The PDK used here is IHP SG13G2 with a modified .lib file: the timing, capacitance and power values were changed, while the .lef, .gds and wire RC files are unchanged. All results below are for the modified .lib, and differ from what the original PDK gives.

===== config.mk =====
export PLATFORM = ihp-sg13g2
export DESIGN_NAME = ext_obi_addr_demux
export DESIGN_NICKNAME = d
export VERILOG_FILES = /design/src/rtl/ext_obi_addr_demux.sv
export SDC_FILE = /design/constraint.sdc
export NUM_CORES = 1
export LEC_CHECK = 0
export ABC_CLOCK_PERIOD_IN_PS = 800
export BUFFER_PORTS_ARGS = -buffer_cell sg13g2_buf_2
export CAP_MARGIN = 20
export CELL_PAD_IN_SITES_DETAIL_PLACEMENT = 0
export CELL_PAD_IN_SITES_GLOBAL_PLACEMENT = 2
export CORE_MARGIN = 20
export CORE_UTILIZATION = 10
export CTS_CLUSTER_DIAMETER = 80
export DETAILED_ROUTE_END_ITERATION = 8
export LIB_FILES = /design/modified/sg13g2_stdcell_typ_1p20V_25C.lib
export PLACE_DENSITY_LB_ADDON = 0.15
export SYNTH_ARGS = -nofsm -noshare
export SYNTH_HDL_FRONTEND = slang
export SYNTH_SLANG_ARGS = --single-unit

===== constraint.sdc =====
create_clock -name clk_i -period 0.8 [get_ports clk_i]
set_input_delay 0.04 -clock clk_i [delete_from_list [all_inputs] [get_ports clk_i]]
set_output_delay 0.04 -clock clk_i [all_outputs]
set_load 0.1 [all_outputs]

===== src/rtl/ext_obi_addr_demux.sv =====
// ----------------------------------------------------------------------------
// ext_obi_addr_demux
//
// Parametrised OBI 1-to-N address demultiplexer. One master port is fanned out
// to NSLAVE slave ports. The target slave is decoded from the address either by
// a list of address rules (range mode) or by word-interleaving across all
// slaves inside rule 0's range (interleave mode). Accepted-but-unanswered
// transactions are counted, and a new request is held off while it would go
// to a different slave than the one still owing responses, so responses
// always return in request order.
//
// Optional feature macro: EXT_OBI_DEMUX_ERR_RESP_EN
//   defined   : unmapped addresses are served by an internal error slave
//               (grant at once, one cycle later rvalid with rdata 0xBADACCE5
//               and master_err_o = 1).
//   undefined : unmapped addresses are routed to slave 0; master_err_o = 0.
//
// Ports
//   clk_i, rst_ni                 clock, asynchronous active-low reset
//   master_req_i / master_gnt_o   master request handshake
//   master_addr_i, master_we_i,
//   master_be_i, master_wdata_i   master request payload
//   master_rvalid_o, master_rdata_o,
//   master_err_o                  master response
//   slave_req_o / slave_gnt_i     one-hot slave request, per-slave grant
//   slave_addr_o, slave_we_o,
//   slave_be_o, slave_wdata_o     request payload broadcast to all slaves
//   slave_rvalid_i, slave_rdata_i per-slave response (slave k data at
//                                 [k*DATA_WIDTH +: DATA_WIDTH])
//   outstanding_o                 current outstanding transaction count
// ----------------------------------------------------------------------------

package ext_obi_addr_demux_pkg;
  // Address rule: addresses in [start_addr, end_addr) map to slave idx.
  // Fields are 64 bits wide so one type serves any ADDR_WIDTH up to 64.
  typedef struct packed {
    logic [31:0] idx;
    logic [63:0] start_addr;
    logic [63:0] end_addr;
  } addr_map_rule_t;
endpackage

module ext_obi_addr_demux
  import ext_obi_addr_demux_pkg::*;
#(
  parameter int unsigned NSLAVE          = 6,
  parameter int unsigned ADDR_WIDTH      = 32,
  parameter int unsigned DATA_WIDTH      = 32,
  parameter int unsigned MAX_OUTSTANDING = 4,
  parameter int unsigned INTERLEAVE      = 0,
  parameter addr_map_rule_t [NSLAVE-1:0] ADDR_RULES = '0
) (
  input  logic                                  clk_i,
  input  logic                                  rst_ni,
  input  logic                                  master_req_i,
  output logic                                  master_gnt_o,
  input  logic [ADDR_WIDTH-1:0]                 master_addr_i,
  input  logic                                  master_we_i,
  input  logic [DATA_WIDTH/8-1:0]               master_be_i,
  input  logic [DATA_WIDTH-1:0]                 master_wdata_i,
  output logic                                  master_rvalid_o,
  output logic [DATA_WIDTH-1:0]                 master_rdata_o,
  output logic                                  master_err_o,
  output logic [NSLAVE-1:0]                     slave_req_o,
  input  logic [NSLAVE-1:0]                     slave_gnt_i,
  output logic [ADDR_WIDTH-1:0]                 slave_addr_o,
  output logic                                  slave_we_o,
  output logic [DATA_WIDTH/8-1:0]               slave_be_o,
  output logic [DATA_WIDTH-1:0]                 slave_wdata_o,
  input  logic [NSLAVE-1:0]                     slave_rvalid_i,
  input  logic [NSLAVE*DATA_WIDTH-1:0]          slave_rdata_i,
  output logic [$clog2(MAX_OUTSTANDING+1)-1:0]  outstanding_o
);

  localparam int unsigned BE_W  = DATA_WIDTH / 8;
  localparam int unsigned OFF_W = $clog2(BE_W);
  localparam int unsigned IDX_W = (NSLAVE > 1) ? $clog2(NSLAVE) : 1;
  localparam int unsigned SEL_W = $clog2(NSLAVE + 1);
  localparam int unsigned CNT_W = $clog2(MAX_OUTSTANDING + 1);

  // Select value NSLAVE stands for "no slave matched".
  localparam logic [SEL_W-1:0] SEL_UNMAPPED = SEL_W'(NSLAVE);
  localparam logic [CNT_W-1:0] CNT_MAX      = CNT_W'(MAX_OUTSTANDING);

  logic [SEL_W-1:0]      dec_sel;
  logic [SEL_W-1:0]      sel;
  logic [SEL_W-1:0]      target;
  logic [CNT_W-1:0]      count;
  logic                  stall;
  logic                  accept;
  logic                  rsp_vld_raw;
  logic [DATA_WIDTH-1:0] rsp_data_raw;
  logic                  resp_valid;
  logic [63:0]           addr_ext;
  logic [ADDR_WIDTH-1:0] word_addr;

  assign addr_ext  = 64'(master_addr_i);
  assign word_addr = master_addr_i >> OFF_W;

  // Payload is broadcast unmodified; only req selects the slave.
  assign slave_addr_o  = master_addr_i;
  assign slave_we_o    = master_we_i;
  assign slave_be_o    = master_be_i;
  assign slave_wdata_o = master_wdata_i;

  // Address decode
  always_comb begin
    dec_sel = SEL_UNMAPPED;
    if (INTERLEAVE != 0) begin
      if ((addr_ext >= ADDR_RULES[0].start_addr) && (addr_ext < ADDR_RULES[0].end_addr))
        dec_sel = SEL_W'(32'(word_addr[IDX_W-1:0]) % NSLAVE);
    end else begin
      // Walk from the highest rule down so the lowest-numbered match wins.
      for (int i = NSLAVE - 1; i >= 0; i--) begin
        if ((ADDR_RULES[i].idx < NSLAVE) &&
            (addr_ext >= ADDR_RULES[i].start_addr) &&
            (addr_ext <  ADDR_RULES[i].end_addr))
          dec_sel = SEL_W'(ADDR_RULES[i].idx);
      end
    end
  end

`ifdef EXT_OBI_DEMUX_ERR_RESP_EN
  assign sel = dec_sel;
`else
  assign sel = (dec_sel == SEL_UNMAPPED) ? '0 : dec_sel;
`endif

  // A response in the same cycle frees a slot, so a full tracker can still
  // accept. Switching slaves waits until every outstanding response is back.
  assign stall = ((count != '0) && (sel != target)) ||
                 ((count == CNT_MAX) && !resp_valid);

  always_comb begin
    slave_req_o  = '0;
    master_gnt_o = 1'b0;
    if (!stall) begin
      for (int k = 0; k < NSLAVE; k++) begin
        if (sel == SEL_W'(k)) begin
          slave_req_o[k] = master_req_i;
          master_gnt_o   = slave_gnt_i[k];
        end
      end
`ifdef EXT_OBI_DEMUX_ERR_RESP_EN
      if (sel == SEL_UNMAPPED)
        master_gnt_o = master_req_i;
`endif
    end
  end

  assign accept = master_req_i & master_gnt_o;

  // Response path: only the registered target may answer.
`ifdef EXT_OBI_DEMUX_ERR_RESP_EN
  localparam logic [DATA_WIDTH-1:0] ERR_RDATA = DATA_WIDTH'(32'hBADACCE5);
  logic err_pending;
`endif

  always_comb begin
    rsp_vld_raw  = 1'b0;
    rsp_data_raw = '0;
    for (int k = 0; k < NSLAVE; k++) begin
      if (target == SEL_W'(k)) begin
        rsp_vld_raw  = slave_rvalid_i[k];
        rsp_data_raw = slave_rdata_i[k*DATA_WIDTH +: DATA_WIDTH];
      end
    end
`ifdef EXT_OBI_DEMUX_ERR_RESP_EN
    if (target == SEL_UNMAPPED) begin
      rsp_vld_raw  = err_pending;
      rsp_data_raw = ERR_RDATA;
    end
`endif
  end

  // Responses with nothing outstanding are stale (e.g. across a reset).
  assign resp_valid      = rsp_vld_raw & (count != '0);
  assign master_rvalid_o = resp_valid;
  assign master_rdata_o  = resp_valid ? rsp_data_raw : '0;
  assign outstanding_o   = count;

`ifdef EXT_OBI_DEMUX_ERR_RESP_EN
  assign master_err_o = resp_valid && (target == SEL_UNMAPPED);

  always_ff @(posedge clk_i or negedge rst_ni) begin
    if (!rst_ni) err_pending <= 1'b0;
    else         err_pending <= accept && (sel == SEL_UNMAPPED);
  end
`else
  assign master_err_o = 1'b0;
`endif

  // Transaction tracker
  always_ff @(posedge clk_i or negedge rst_ni) begin
    if (!rst_ni) begin
      target <= '0;
      count  <= '0;
    end else begin
      if (accept) target <= sel;
      case ({accept, resp_valid})
        2'b10:   count <= count + CNT_W'(1);
        2'b01:   count <= count - CNT_W'(1);
        default: count <= count;
      endcase
    end
  end

endmodule

===== ihp-sg13g2_excerpts/config.mk =====
# Excerpt of ihp-sg13g2/config.mk
# The design's config.mk overrides what is set with ?=.
export DONT_USE_CELLS += \
sg13g2_lgcp_1 \
sg13g2_sighold \
sg13g2_slgcp_1 \
sg13g2_dfrbp_2
export CORE_MARGIN ?= 17.5
export PLACE_DENSITY ?= 0.65
export MIN_ROUTING_LAYER    ?= Metal2
export MAX_ROUTING_LAYER    ?= Metal5

===== ihp-sg13g2_excerpts/tech.lef =====
# Excerpt of ihp-sg13g2/lef/sg13g2_tech.lef
LAYER Metal2
  TYPE ROUTING ;
  DIRECTION VERTICAL ;
  PITCH 0.48 ;
  WIDTH 0.20 ;
END Metal2
LAYER Metal3
  TYPE ROUTING ;
  DIRECTION HORIZONTAL ;
  PITCH 0.42 ;
  WIDTH 0.20 ;
END Metal3
LAYER Metal4
  TYPE ROUTING ;
  DIRECTION VERTICAL ;
  PITCH 0.48 ;
  WIDTH 0.20 ;
END Metal4
LAYER Metal5
  TYPE ROUTING ;
  DIRECTION HORIZONTAL ;
  PITCH 0.42 ;
  WIDTH 0.20 ;
END Metal5
# Excerpt of ihp-sg13g2/lef/sg13g2_stdcell.lef
SITE CoreSite
  CLASS CORE ;
  SIZE 0.48 BY 3.78 ;
END CoreSite

===== ihp-sg13g2_excerpts/setRC.tcl =====
# Excerpt of ihp-sg13g2/setRC.tcl
# kohm/um and pF/um, for estimates until the routed wires are extracted.
set_layer_rc -layer Metal2 -resistance 2.53519E-03 -capacitance 1.69121E-04
set_layer_rc -layer Metal3 -resistance 1.54329E-03 -capacitance 1.82832E-04
set_layer_rc -layer Metal4 -resistance 6.31424E-04 -capacitance 1.66454E-04
set_layer_rc -layer Metal5 -resistance 6.84051E-04 -capacitance 8.57431E-05
set_wire_rc -signal -resistance 2.07259E-03 -capacitance 1.73072E-04
set_wire_rc -clock -resistance 2.48603E-03 -capacitance 1.44812E-04

===== ihp-sg13g2_excerpts/modified/cells.lib =====
/* Modified .lib (not the original IHP SG13G2 values) */
/* Excerpt of the modified library that the flow read. It holds, for a selection of cell families,
   the type with the most instances after synthesis of run 1. It also covers part of the worst setup
   path after layout of run 1. Delay tables are given for some arcs of that path, cut to the rows
   and columns near its slews and loads. The other tables are samples, cut to their first index
   points. Everything else is left out. */
/* /design/modified/sg13g2_stdcell_typ_1p20V_25C.lib (modified) */
library (sg13g2_stdcell_typ_1p20V_25C) {
  delay_model : table_lookup;
  capacitive_load_unit (1,pf);
  leakage_power_unit : "1pW";
  time_unit : "1ns";
  voltage_unit : "1V";
  nom_voltage : 1.2;
  power_lut_template (POWER_7x7ds1) {
    variable_1 : input_transition_time;
    variable_2 : total_output_net_capacitance;
  }
  lu_table_template (TIMING_DELAY_7x7ds1) {
    variable_1 : input_net_transition;
    variable_2 : total_output_net_capacitance;
  }
  power_lut_template (passive_POWER_7x1ds1) {
    variable_1 : input_transition_time;
  }
  cell (sg13g2_a21oi_1) {
    area : 9.072;
    cell_leakage_power : 77.8444;
    pin (Y) {
      direction : "output";
      function : "!((A1*A2)+B1)";
    }
    pin (A1) {
      direction : "input";
      capacitance : 0.00204947;
    }
    pin (A2) {
      direction : "input";
      capacitance : 0.00207365;
    }
    pin (B1) {
      direction : "input";
      capacitance : 0.00195724;
    }
  }
  cell (sg13g2_a21oi_2) {
    area : 14.5152;
    pin (Y) {
      direction : "output";
      function : "!((A1*A2)+B1)";
      timing () {
        related_pin : "A2";
        timing_sense : negative_unate;
        timing_type : combinational;
        cell_fall (TIMING_DELAY_7x7ds1) {
          index_1 ("0.0186, 0.0966");
          index_2 ("0.001, 0.0468, 0.078");
          values ( \
            "0.0452049, 0.153097, 0.224292", \
            "0.0762576, 0.194596, 0.266357" \
          );
        }
      }
    }
    pin (A1) {
      direction : "input";
      capacitance : 0.00395287;
    }
    pin (A2) {
      direction : "input";
      capacitance : 0.00413459;
    }
    pin (B1) {
      direction : "input";
      capacitance : 0.00383527;
    }
  }
  cell (sg13g2_and2_1) {
    area : 9.072;
    cell_leakage_power : 93.5748;
    pin (X) {
      direction : "output";
      function : "(A*B)";
      internal_power () {
        related_pin : "B";
        rise_power (POWER_7x7ds1) {
          index_1 ("0.0186, 0.0966");
          index_2 ("0.001, 0.0234, 0.039");
          values ( \
            "0.00786682, 0.00827199, 0.00827436", \
            "0.00761862, 0.00798133, 0.00807831" \
          );
        }
      }
    }
    pin (A) {
      direction : "input";
      capacitance : 0.00241543;
    }
    pin (B) {
      direction : "input";
      capacitance : 0.00240931;
    }
  }
  cell (sg13g2_and2_2) {
    area : 10.8864;
    pin (X) {
      direction : "output";
      function : "(A*B)";
      timing () {
        related_pin : "A";
        timing_sense : positive_unate;
        timing_type : combinational;
        cell_fall (TIMING_DELAY_7x7ds1) {
          index_1 ("0.0186, 0.0966");
          index_2 ("0.001, 0.0468, 0.078");
          values ( \
            "0.0641426, 0.123092, 0.155607", \
            "0.0992422, 0.159163, 0.191858" \
          );
        }
      }
    }
    pin (A) {
      direction : "input";
      capacitance : 0.00241171;
    }
    pin (B) {
      direction : "input";
      capacitance : 0.00242556;
    }
  }
  cell (sg13g2_buf_1) {
    area : 7.2576;
    cell_leakage_power : 46.3331;
    pin (X) {
      direction : "output";
      function : "A";
      internal_power () {
        related_pin : "A";
        rise_power (POWER_7x7ds1) {
          index_1 ("0.0186, 0.0966");
          index_2 ("0.001, 0.0234, 0.039");
          values ( \
            "0.00811448, 0.00869668, 0.00868172", \
            "0.00772913, 0.00820634, 0.00831539" \
          );
        }
      }
    }
    pin (A) {
      direction : "input";
      capacitance : 0.00162964;
    }
  }
  cell (sg13g2_buf_8) {
    area : 23.5872;
    pin (X) {
      direction : "output";
      function : "A";
      timing () {
        related_pin : "A";
        timing_sense : positive_unate;
        timing_type : combinational;
        cell_fall (TIMING_DELAY_7x7ds1) {
          index_1 ("0.0186, 0.0966, 0.174");
          index_2 ("0.001, 0.1872, 0.312");
          values ( \
            "0.044759, 0.0912946, 0.116654", \
            "0.0711406, 0.118535, 0.143938", \
            "0.0887053, 0.137636, 0.163049" \
          );
        }
      }
    }
    pin (A) {
      direction : "input";
      capacitance : 0.00616736;
    }
  }
  cell (sg13g2_dfrbpq_1) {
    area : 48.9888;
    cell_leakage_power : 178.681;
    pin (Q) {
      direction : "output";
      function : "IQ";
    }
    pin (CLK) {
      direction : "input";
      capacitance : 0.00238192;
      internal_power () {
        rise_power (passive_POWER_7x1ds1) {
          index_1 ("0.0186, 0.0966, 0.174");
          values ( \
            "0.012041, 0.0116199, 0.0116487" \
          );
        }
      }
    }
    pin (D) {
      direction : "input";
      capacitance : 0.00122087;
    }
    pin (RESET_B) {
      direction : "input";
      capacitance : 0.00437453;
    }
    ff (IQ,IQN) {
      clear : "RESET_B'";
      clocked_on : "CLK";
      next_state : "D";
    }
  }
  cell (sg13g2_dfrbpq_2) {
    area : 50.8032;
    pin (Q) {
      direction : "output";
      function : "IQ";
      timing () {
        related_pin : "CLK";
        timing_sense : non_unate;
        timing_type : rising_edge;
        cell_fall (TIMING_DELAY_7x7ds1) {
          index_1 ("0.0186, 0.0966, 0.174");
          index_2 ("0.001, 0.0468");
          values ( \
            "0.168464, 0.231461", \
            "0.206417, 0.269341", \
            "0.231985, 0.294904" \
          );
        }
      }
    }
    pin (CLK) {
      direction : "input";
      capacitance : 0.00238999;
    }
    pin (D) {
      direction : "input";
      capacitance : 0.00122402;
    }
    pin (RESET_B) {
      direction : "input";
      capacitance : 0.00441242;
    }
    ff (IQ,IQN) {
      clear : "RESET_B'";
      clocked_on : "CLK";
      next_state : "D";
    }
  }
  cell (sg13g2_inv_1) {
    area : 5.4432;
    cell_leakage_power : 28.9815;
    pin (Y) {
      direction : "output";
      function : "!(A)";
      timing () {
        related_pin : "A";
        timing_sense : negative_unate;
        timing_type : combinational;
        cell_rise (TIMING_DELAY_7x7ds1) {
          index_1 ("0.0186, 0.0966, 0.174");
          index_2 ("0.001, 0.0234");
          values ( \
            "0.0257059, 0.106121", \
            "0.0497917, 0.159224", \
            "0.0618241, 0.201288" \
          );
        }
      }
    }
    pin (A) {
      direction : "input";
      capacitance : 0.00223661;
    }
  }
  cell (sg13g2_nand3_1) {
    area : 9.072;
    cell_leakage_power : 41.8487;
    pin (Y) {
      direction : "output";
      function : "!(A*B*C)";
      timing () {
        related_pin : "A";
        timing_sense : negative_unate;
        timing_type : combinational;
        cell_rise (TIMING_DELAY_7x7ds1) {
          index_1 ("0.0186, 0.0966");
          index_2 ("0.001, 0.0234");
          values ( \
            "0.0320232, 0.111734", \
            "0.0616178, 0.16546" \
          );
        }
      }
    }
    pin (A) {
      direction : "input";
      capacitance : 0.00210223;
    }
    pin (B) {
      direction : "input";
      capacitance : 0.00219693;
    }
    pin (C) {
      direction : "input";
      capacitance : 0.00217479;
    }
  }
  cell (sg13g2_nor2_2) {
    area : 10.8864;
    pin (Y) {
      direction : "output";
      function : "!(A+B)";
      timing () {
        related_pin : "A";
        timing_sense : negative_unate;
        timing_type : combinational;
        cell_rise (TIMING_DELAY_7x7ds1) {
          index_1 ("0.0186, 0.0966, 0.174");
          index_2 ("0.001, 0.0234");
          values ( \
            "0.0405764, 0.109389", \
            "0.0646099, 0.141005", \
            "0.0768281, 0.165552" \
          );
        }
      }
    }
    pin (A) {
      direction : "input";
      capacitance : 0.00446856;
    }
    pin (B) {
      direction : "input";
      capacitance : 0.00431533;
    }
  }
  cell (sg13g2_nor3_1) {
    area : 9.072;
    cell_leakage_power : 34.2303;
    pin (Y) {
      direction : "output";
      function : "!(A+B+C)";
    }
    pin (A) {
      direction : "input";
      capacitance : 0.00231845;
    }
    pin (B) {
      direction : "input";
      capacitance : 0.00232714;
    }
    pin (C) {
      direction : "input";
      capacitance : 0.00223205;
    }
  }
  cell (sg13g2_o21ai_1) {
    area : 9.072;
    cell_leakage_power : 88.648;
    pin (Y) {
      direction : "output";
      function : "!((A1+A2)*B1)";
      timing () {
        related_pin : "A1";
        timing_sense : negative_unate;
        timing_type : combinational;
        cell_rise (TIMING_DELAY_7x7ds1) {
          index_1 ("0.0186, 0.0966, 0.174");
          index_2 ("0.001, 0.0234");
          values ( \
            "0.078873, 0.26388", \
            "0.112511, 0.302118", \
            "0.134383, 0.334843" \
          );
        }
      }
    }
    pin (A1) {
      direction : "input";
      capacitance : 0.00266352;
    }
    pin (A2) {
      direction : "input";
      capacitance : 0.00263907;
    }
    pin (B1) {
      direction : "input";
      capacitance : 0.00253561;
    }
  }
  cell (sg13g2_or2_1) {
    area : 9.072;
    cell_leakage_power : 52.8517;
    pin (X) {
      direction : "output";
      function : "(A+B)";
      timing () {
        related_pin : "A";
        timing_sense : positive_unate;
        timing_type : combinational;
        cell_rise (TIMING_DELAY_7x7ds1) {
          index_1 ("0.0186, 0.0966, 0.174");
          index_2 ("0.001, 0.0234, 0.039");
          values ( \
            "0.0484754, 0.105213, 0.142566", \
            "0.0804361, 0.137624, 0.175022", \
            "0.101047, 0.158983, 0.196346" \
          );
        }
      }
    }
    pin (A) {
      direction : "input";
      capacitance : 0.00165406;
    }
    pin (B) {
      direction : "input";
      capacitance : 0.00153907;
    }
  }
  cell (sg13g2_tielo) {
    area : 7.2576;
    cell_leakage_power : 24.2962;
    pin (L_LO) {
      direction : "output";
      function : "0";
    }
  }
}

The following results are with the modified .lib, not the original.
# Word level (Yosys, flattened, before mapping)
# Index checks and enable logic that the tools add are counted.
word_totals:
  in_bits: 276
  output_inout_bits: 113
  register_bits: 3
  word_cells: 16
classes:
  reduce_logical: 4
  n_addsub: 2
  eq_ne: 3
  n_bitwise: 2
  n_mux: 4
op_table:
  columns: ["op", "count"]
  rows:
  - ["two-way mux 32 bit", 1]
  - ["case mux 3 bit (2 select lines)", 1]
  - ["adder 3 x 1 -> 3 bit, second input constant", 1]
  - ["equality test 3 bit, second input constant", 1]
  - ["nonzero test 3 bit", 1]
  - ["subtractor 3 x 1 -> 3 bit, second input constant", 1]
  - ["AND 1 bit", 2]
  - ["equality test 2 x 1 -> 1 bit, second input constant", 1]
  - ["equality test 2 bit, second input constant", 1]
  - ["two-way mux 1 bit", 2]
  - ["nonzero test 2 bit", 1]
  - ["logical AND 1 bit", 1]
  - ["logical NOT 1 bit", 1]

# Longest topological paths before layout
# Gate-level depths: netlist of run 1.
depth:
  depth_word: 8
  mapped_depth: 5
  mapped_depth_nobuf: 4

# Least setup slack after synthesis of run 1
# Ideal clock, no wire load.
synth_timing:
  kind: "register to output"
  start: "register count[1], in the netlist outstanding_o[1]"
  end: "output master_rdata_o[22]"
  t_required_ns: 0.760
  path_stages_with_launch: 6
  path_slack_ns: -0.473
  n_path_buf: 2
  arrival_time_ns: 1.233
  cell_sequence: "dfrbpq_1 buf_8 nor2_2 a21oi_2 buf_8 and2_1"
synth_between:
  elab_chain_len: 3
synth_lines:
  columns: ["item", "line", "rtl"]
  rows:
  - ["start, declared", "88", "logic [CNT_W-1:0] count;"]
  - ["start signal, assigned", "201", "2'b10: count <= count + CNT_W'(1);"]
  - ["start signal, assigned", "202", "2'b01: count <= count - CNT_W'(1);"]
  - ["start signal, assigned", "203", "default: count <= count;"]
  - ["nonzero test 3 bit", "177", "assign resp_valid = rsp_vld_raw & (count != '0);"]
  - ["AND 1 bit", "177", null]
  - ["via master_rvalid_o", "61", "output logic master_rvalid_o,"]
  - ["two-way mux 32 bit", "179", "assign master_rdata_o = resp_valid ? rsp_data_raw : '0;"]
  - ["end, declared", "62", "output logic [DATA_WIDTH-1:0] master_rdata_o,"]
# The timed path passes the listed nets, and every way through them passes these cells.

# Worst setup path in the final report of run 1
layout_timing:
  start: "register count[1], in the netlist outstanding_o[1]"
  end: "output master_rdata_o[18]"
layout_between:
  elab_chain_len: 3
layout_lines:
  columns: ["item", "line"]
  rows:
  - ["nonzero test 3 bit", "177"]
  - ["AND 1 bit", "177"]
  - ["two-way mux 32 bit", "179"]
# No other way between the ends.

# Use of the excerpt's cells after synthesis of run 1
synth_cells_by_type:
  columns: ["lib_cell", "count", "total_area_um2"]
  rows:
  - ["buf_1", 75, 544.3]
  - ["and2_1", 35, 317.5]
  - ["buf_8", 4, 94.3]
  - ["nand3_1", 4, 36.3]
  - ["dfrbpq_1", 3, 147.0]
  - ["a21oi_1", 3, 27.2]
  - ["inv_1", 3, 16.3]
  - ["nor3_1", 2, 18.1]
  - ["o21ai_1", 2, 18.1]
  - ["a21oi_2", 1, 14.5]
  - ["nor2_2", 1, 10.9]
  - ["or2_1", 1, 9.1]
  - ["tielo", 1, 7.3]
  - ["other types (7)", 10, 101.6]
  - ["all cells", 145, 1362.6]

# Cell delays on the worst setup path of the routed design of run 1
# With extracted wires. A load is pins plus wire; the timer also models wire resistance, so a delay can differ from the table's value at that load.
layout_launch:
  kind: "register to output"
  launch_clk_at_ns: 0.1030
layout_arcs:
  columns: ["lib_cell", "arc", "edge_in_out", "wire_delay_in_ns", "input_slew_ns", "fanout", "load_cap_pF", "cell_delay_ns", "t_out_ns"]
  rows:
  - ["dfrbpq_2", "CLK->Q", "rise->fall", 0.0000, 0.0176, 2, 0.0095, 0.1796, 0.2826]
  - ["nor2_2", "A->Y", "fall->rise", 0.0001, 0.0288, 3, 0.0116, 0.0767, 0.3594]
  - ["a21oi_2", "A2->Y", "rise->fall", 0.0001, 0.0661, 2, 0.0168, 0.1035, 0.4630]
  - ["buf_8", "A->X", "fall->fall", 0.0004, 0.0763, 4, 0.0291, 0.0713, 0.5347]
  - ["buf_8", "A->X", "fall->fall", 0.0003, 0.0196, 8, 0.0309, 0.0525, 0.5876]
  - ["and2_2", "A->X", "fall->fall", 0.0001, 0.0187, 1, 0.0098, 0.0755, 0.6632]
  - ["buf_8", "A->X", "fall->fall", 0.0001, 0.0277, 1, 0.1030, 0.0724, 0.7357]
layout_path_end:
  arrival_time_ns: 0.7371
  t_required_ns: 0.7600
  path_slack_ns: 0.0229

The following results are with the modified .lib, not the original.
==> qor.csv, run 1 <==
stage,metric,value,unit
yosys,synth.area.top_cells,"buf_1, and2_1, dfrbpq_1",
floorplan,tap_cells,0,
worst_setup_path,startpoint_type,flop,
floorplan,start_util,0.103,
routing,wl_metal4,42,µm
routing,drt-initial-drc-count,6,
sta,hold_viol,0,
yosys,ys_seq_elements,3,
clock_network,cts_htree_levels,1,
yosys,yosys.area.top_type,buf_1,
grt,globalRouteTotalUtil,0.0287,
sta,min_period,0.777,ns
worst_setup_path,worstPathArrival,0.74,ns
yosys,netlist_area,1360,µm²
clock_network,cts_max_path_buffers,2,
status,status,finished clean,
clock_network,cts_inserted_buffers,3,
final_layout,largest_reg_flops,3,
clock_network,cts_sinks,3,
grt,grt_pass1_vias,817,
sta,setup_viol,0,
grt,grt_max_degree,9,
sta,timing.final.max_slew_violations,0,
clock_network,cts_tree,built,
sta,fmax,1290,MHz
placement,place_congestion,0.515,
sta,rsz0062_at_grt,true,
routing,totalWireLength,5700,µm
routing,via_count,784,
floorplan,die_y,157,µm
floorplan,coreArea,13200,µm²
yosys,ys_seq_area_frac,0.108,
routing,viasPerCell,4.90,
routing,ant_nets,0,
floorplan,io-pin-count,389,
sta,worst_pin_slew,0.160,ns
yosys,yosysUniqueCellTypes,20,
worst_setup_path,cp.required,0.76,ns
run,max-cap-violations,0,
routing,first_pass_iters,3,
worst_setup_path,cp-end-kind,output port,
placement,hpwlAfterDp,5120,µm
yosys,syn_area_per_cell,9.40,µm²
sta,max_slew_margin,0.936,
clock_network,clock_latency,0.11,ns
yosys,yosysWarnings,1,
clock_network,clk_pin_slew,0.02,ns
routing,routedWlPerCell,35.6,µm
sta,drv_fanout,0,
worst_hold_path,min_path_type,input port to output port,
clock_network,clockRootBuffer,buf_4,
grt,overflow,0,
yosys,syn_inst,145,
final_layout,drive_gt1_frac,0.794,
final_layout,final_cell_mix,"buf_2, and2_2, buf_8",
sta,fin_skew,0.00209,ns
grt,antenna_found_initial,0,
floorplan,die_w,157,µm
floorplan,rows,30,
worst_setup_path,critical_path_class,flop to output port,
worst_setup_path,path_max_fanout,8,
clock_network,hold_buffers,0,
final_layout,fin_nets,437,
yosys,yosysTopAreaCellShare,0.399,
placement,portBuffers,74,
routing,metal2_length,2820,µm
power_and_ir_drop,power_density,1650,nW/µm²
final_layout,diodes,0,
routing,drc,0,
grt,grt_first_pass_wirelength,7340,µm
routing,wl_metal3,2830,µm
sta,period_share,0.971,
power_and_ir_drop,p_total,4.02,mW
final_layout,syn2layout_area_growth,78.6,%
final_layout,layout_commonest_cell,buf_2,
final_layout,utilization,0.185,
power_and_ir_drop,p_leak,299,nW
power_and_ir_drop,ir_drop,10.7,mV
floorplan,dieArea,24600,µm²
==> where the power goes <==
part	internal [mW]	switching [mW]
Sequential	0.311	0.0158
Clock	0.257	0.0501
Combinational	1.65	1.73
Total	2.22	1.80
==> worst max-delay path, stage by stage, from the launching register on <==
cell and delay (ns):
dfrbpq_2 0.18, nor2_2 0.08, a21oi_2 0.10, buf_8 0.07
buf_8 0.05, and2_2 0.08, buf_8 0.07
==> layout make-up <==
class                           instances  area (µm²)
Tie cell                                6        43.5
Inverter                                3        18.1
Multi-Input combinational cell         59         615
Fill cell                             955       10700
Sequential cell                         3         152
Clock buffer                            4        58.1
Timing Repair Buffer                   85        1550
==> per-stage QoR <==
stage          worst slack [ns]  area (µm²)   TNS (ns)  hold slack [ns]  std cells
2_1_floorplan            -0.180        1470      -4.78            0.138        150
3_3_place_gp             0.0143        1580          0           0.0804        156
3_5_place_dp           -0.00301        1580   -0.00687           0.0804        156
4_1_cts               -0.000591        2080  -0.000591           0.0804        160
5_1_grt                 -0.0337        2430     -0.667           0.0806        160
6_report                 0.0229        2430          0           0.0801        160
==> logic make-up after synthesis <==
| family | synth area share |
|---|---|
| buf+inv | 0.481 |
| compound gates | 0.0639 |
| simple gates | 0.342 |
| flops | 0.108 |
| other cells | 0.00533 |
==> Yosys cell counts <==
cell      count
a21o_1        1
a21oi_1       3
a21oi_2       1
a221oi_1      1
and2_1       35
and3_1        1
buf_1        75
buf_8         4
dfrbpq_1      3
inv_1         3
nand2_1       1
nand2_2       2
nand2b_1      2
nand3_1       4
nor2_1        2
nor2_2        1
nor3_1        2
o21ai_1       2
or2_1         1
tielo         1
==> timing repair <==
item | in CTS | in global routing
pin swaps | 0 | 5
gates resized for setup | 64 | 29
setup buffers | 0 | 0
endpoints found under the setup margin | 30 | 35
==> routing by layer <==
metal | share of wire | track usage
Metal2 | 0.50 | 0.0655
Metal3 | 0.50 | 0.0502
Metal4 | 0.0074 | 0.000946
Metal5 | 0 | 0
==> worst paths after layout <==
kind | start | to | slack [ns] | cells past startpoint
min in group asynchronous | rst_ni | outstanding_o[2]$_DFFE_PN0P_ | 0.10 | 1
setup reg to reg | outstanding_o[1]$_DFFE_PN0P_ | outstanding_o[2]$_DFFE_PN0P_ | 0.11 | 4
max in group asynchronous | rst_ni | outstanding_o[1]$_DFFE_PN0P_ | 0.68 | 1
hold / removal | master_addr_i[12] | slave_addr_o[12] | 0.08 | 0
setup / recovery | outstanding_o[1]$_DFFE_PN0P_ | master_rdata_o[18] | 0.02 | 6
hold reg to reg | outstanding_o[2]$_DFFE_PN0P_ | outstanding_o[2]$_DFFE_PN0P_ | 0.36 | 3
Note: power is estimated with default switching activity, not from simulation.
==> run 2: changes to the inputs <==
--- a/config.mk
+++ b/config.mk
@@ -6,14 +6,14 @@
 export NUM_CORES = 1
 export LEC_CHECK = 0
 export ABC_CLOCK_PERIOD_IN_PS = 800
-export BUFFER_PORTS_ARGS = -buffer_cell sg13g2_buf_2
 export CAP_MARGIN = 20
 export CELL_PAD_IN_SITES_DETAIL_PLACEMENT = 0
 export CELL_PAD_IN_SITES_GLOBAL_PLACEMENT = 2
 export CORE_MARGIN = 20
-export CORE_UTILIZATION = 10
+export CORE_UTILIZATION = 15
 export CTS_CLUSTER_DIAMETER = 80
 export DETAILED_ROUTE_END_ITERATION = 8
+export DONT_BUFFER_PORTS = 1
 export LIB_FILES = /design/modified/sg13g2_stdcell_typ_1p20V_25C.lib
 export PLACE_DENSITY_LB_ADDON = 0.15
 export SYNTH_ARGS = -nofsm -noshare
The following results are with the modified .lib, not the original.
==> run 2 against run 1 <==
Net effect:
- global-route usage grew 0.18 points
- maximum frequency decreased by 6.4%
- power shrank 27%
- final cell count decreased by 40%
- the flow now finishes with violations (negative setup slack)
==> qor.csv, run 2 (synthesized netlist as in run 1, its figures left out) <==
stage,metric,value,unit,change
status,status,finished with violations,,was finished clean
status,violations,negative setup slack,,
routing,metal2_length,1930,µm,was 2820 µm
worst_setup_path,slowest_stage,and2_2,,was dfrbpq_2
sta,timing.final.max_slew_violations,0,,unchanged
sta,fmax,1200,MHz,was 1290 MHz
floorplan,rows,24,,was 30
final_layout,utilization,0.137,,was 0.185
worst_setup_path,rr_worst_depth,6,,was 4
routing,drc,0,,unchanged
worst_setup_path,reg2reg_to,outstanding_o[0]$_DFFE_PN0P_,,was outstanding_o[2]$_DFFE_PN0P_
final_layout,diodes,0,,unchanged
sta,hold_viol,0,,unchanged
final_layout,final_cell_mix,"and2_2, buf_1, tielo",,"was buf_2, and2_2, buf_8"
grt,antenna_found_initial,0,,unchanged
routing,ant_nets,0,,unchanged
routing,routedWlPerCell,46.8,µm,was 35.6 µm
power_and_ir_drop,ir_drop,4.81,mV,was 10.7 mV
sta,max_slew_margin,0.880,,was 0.936
grt,overflow,0,,unchanged
clock_network,cts_sinks,3,,unchanged
floorplan,io-pin-count,389,,unchanged
routing,totalWireLength,4490,µm,was 5700 µm
grt,grt_first_pass_wirelength,5730,µm,was 7340 µm
worst_setup_path,critPathBufInv,4,,was 3
routing,wl_metal4,94,µm,was 42 µm
final_layout,stdcell_count,96,,was 160
worst_setup_path,path_max_fanout,4,,was 8
worst_setup_path,crit_path_max_incr_delay,0.22,ns,was 0.18 ns
worst_setup_path,cp.required,0.76,ns,about the same
sta,fin_skew,0.000894,ns,was 0.00209 ns
worst_setup_path,worstPathArrival,0.79,ns,was 0.74 ns
final_layout,layout_commonest_cell,and2_2,,was buf_2
worst_setup_path,cp_top_family,simple AND/OR/NAND/NOR gates,,was buffers and inverters
placement,portBuffers,0,,was 74
worst_setup_path,startpoint_type,flop,,unchanged
grt,grt_max_degree,9,,unchanged
placement,hpwlAfterDp,3990,µm,was 5120 µm
worst_setup_path,critical_path_class,flop to output port,,unchanged
sta,setup_viol,28,,was 0
worst_setup_path,worstPathCellList,"inv_4, a21oi_2, buf_2, buf_8, buf_1, and2_2",,"was nor2_2, a21oi_2, buf_8, buf_8, and2_2, buf_8"
sta,worst_pin_slew,0.301,ns,was 0.160 ns
clock_network,cts_tree,built,,unchanged
routing,first_pass_iters,4,,was 3
routing,drt-initial-drc-count,47,,was 6
worst_setup_path,r2r_start,outstanding_o[1]$_DFFE_PN0P_,,unchanged
clock_network,cts_htree_levels,1,,unchanged
run,max-cap-violations,0,,unchanged
sta,min_period,0.830,ns,was 0.777 ns
final_layout,largest_reg_flops,3,,unchanged
placement,placedCellCount,86,,was 156
final_layout,drive_gt1_frac,0.594,,was 0.794
sta,period_share,1.04,,was 0.971
routing,viasPerCell,6.51,,was 4.90
sta,hold_slack,0.0332,ns,was 0.0801 ns
clock_network,clk_pin_slew,0.02,ns,about the same
clock_network,clock_latency,0.10,ns,was 0.11 ns
routing,via_count,625,,was 784
final_layout,syn2layout_area_growth,-13.3,%,was 78.6%
clock_network,clockRootBuffer,buf_4,,unchanged
worst_setup_path,cp-end-kind,output port,,unchanged
clock_network,cts_max_path_buffers,2,,unchanged
placement,place_congestion,0.515,,unchanged
floorplan,die_y,135,µm,was 157 µm
worst_setup_path,r2r_slack,0.08,ns,was 0.11 ns
sta,tns,-0.677,ns,was 0 ns
sta,setup_ws,-0.0303,ns,was 0.0229 ns
routing,wl_metal3,2460,µm,was 2830 µm
floorplan,dieArea,18300,µm²,was 24600 µm²
worst_hold_path,min_path_type,input port to asynchronous set/reset pin,,was input port to output port
grt,grt_pass1_vias,597,,was 817
floorplan,tap_cells,0,,unchanged
floorplan,coreArea,8620,µm²,was 13200 µm²
power_and_ir_drop,p_leak,200,nW,was 299 nW
floorplan,start_util,0.158,,was 0.103
grt,globalRouteTotalUtil,0.0305,,was 0.0287
sta,rsz0062_at_grt,true,,unchanged
clock_network,cts_inserted_buffers,3,,unchanged
sta,drv_fanout,0,,unchanged
worst_setup_path,critPathLaunch,outstanding_o[2]$_DFFE_PN0P_,,was outstanding_o[1]$_DFFE_PN0P_
final_layout,fin_nets,373,,was 437
power_and_ir_drop,power_density,2470,nW/µm²,was 1650 nW/µm²
floorplan,die_w,135,µm,was 157 µm
## run 2: cell types whose count changed in the layout (fill, tap and decap cells not counted), moves of 7 or more
cell,change
buf_8,-28
buf_2,-35
buf_1,+7
buf_16,-7
## run 2: cell type report
class                      instances  area [µm²]
fill                             653        7440
clock buffer                       4        58.1
timing repair buffer              21         287
multi-input combinational         59         619
tie                                6        43.5
sequential                         3         152
inverter                           3        21.8
## run 2: worst max path at each step
stage / depth (start not counted) / to
3_3_place_gp: 6 / master_rdata_o[10]
6_report: 6 / master_rdata_o[19]
2_1_floorplan: 5 / master_rdata_o[22]
4_1_cts: 6 / master_rdata_o[28]
3_5_place_dp: 6 / master_rdata_o[5]
5_1_grt: 6 / master_rdata_o[16]
## run 2: per-stage QoR
step	setup slack, ns	instance area, µm²	power [mW]
2_1_floorplan	-0.180	1470	2.90
3_3_place_gp	0.0107	951	2.31
3_5_place_dp	0.000554	951	2.30
4_1_cts	-0.0655	1100	2.79
5_1_grt	-0.0880	1180	3.03
6_report	-0.0303	1180	2.92
## run 2: report_power, final
part / switching, mW / internal (mW)
Combinational: 1.62 / 0.666
Sequential: 0.0149 / 0.311
Clock: 0.0442 / 0.256
Total: 1.68 / 1.23
## run 2: layer usage
layer	global-route usage	share of wire
Metal5	0	0
Metal2	0.0667	0.43
Metal4	0.00314	0.021
Metal3	0.0540	0.55
## run 2: worst reg2reg max path, stage delays in order (launching register included)
cell and delay, ns:
dfrbpq_2 0.18, buf_1 0.05, buf_2 0.07, or2_1 0.10
and3_1 0.07, nor3_1 0.08, a21oi_1 0.05
## run 2: repair_timing
item                       4_1_cts  5_1_grt
hold endpoints to repair         0        0
resized for setup                7        7
setup endpoints to repair       30       37
setup buffers                    3        4
hold buffers                     0        0
pin swaps                        6       12
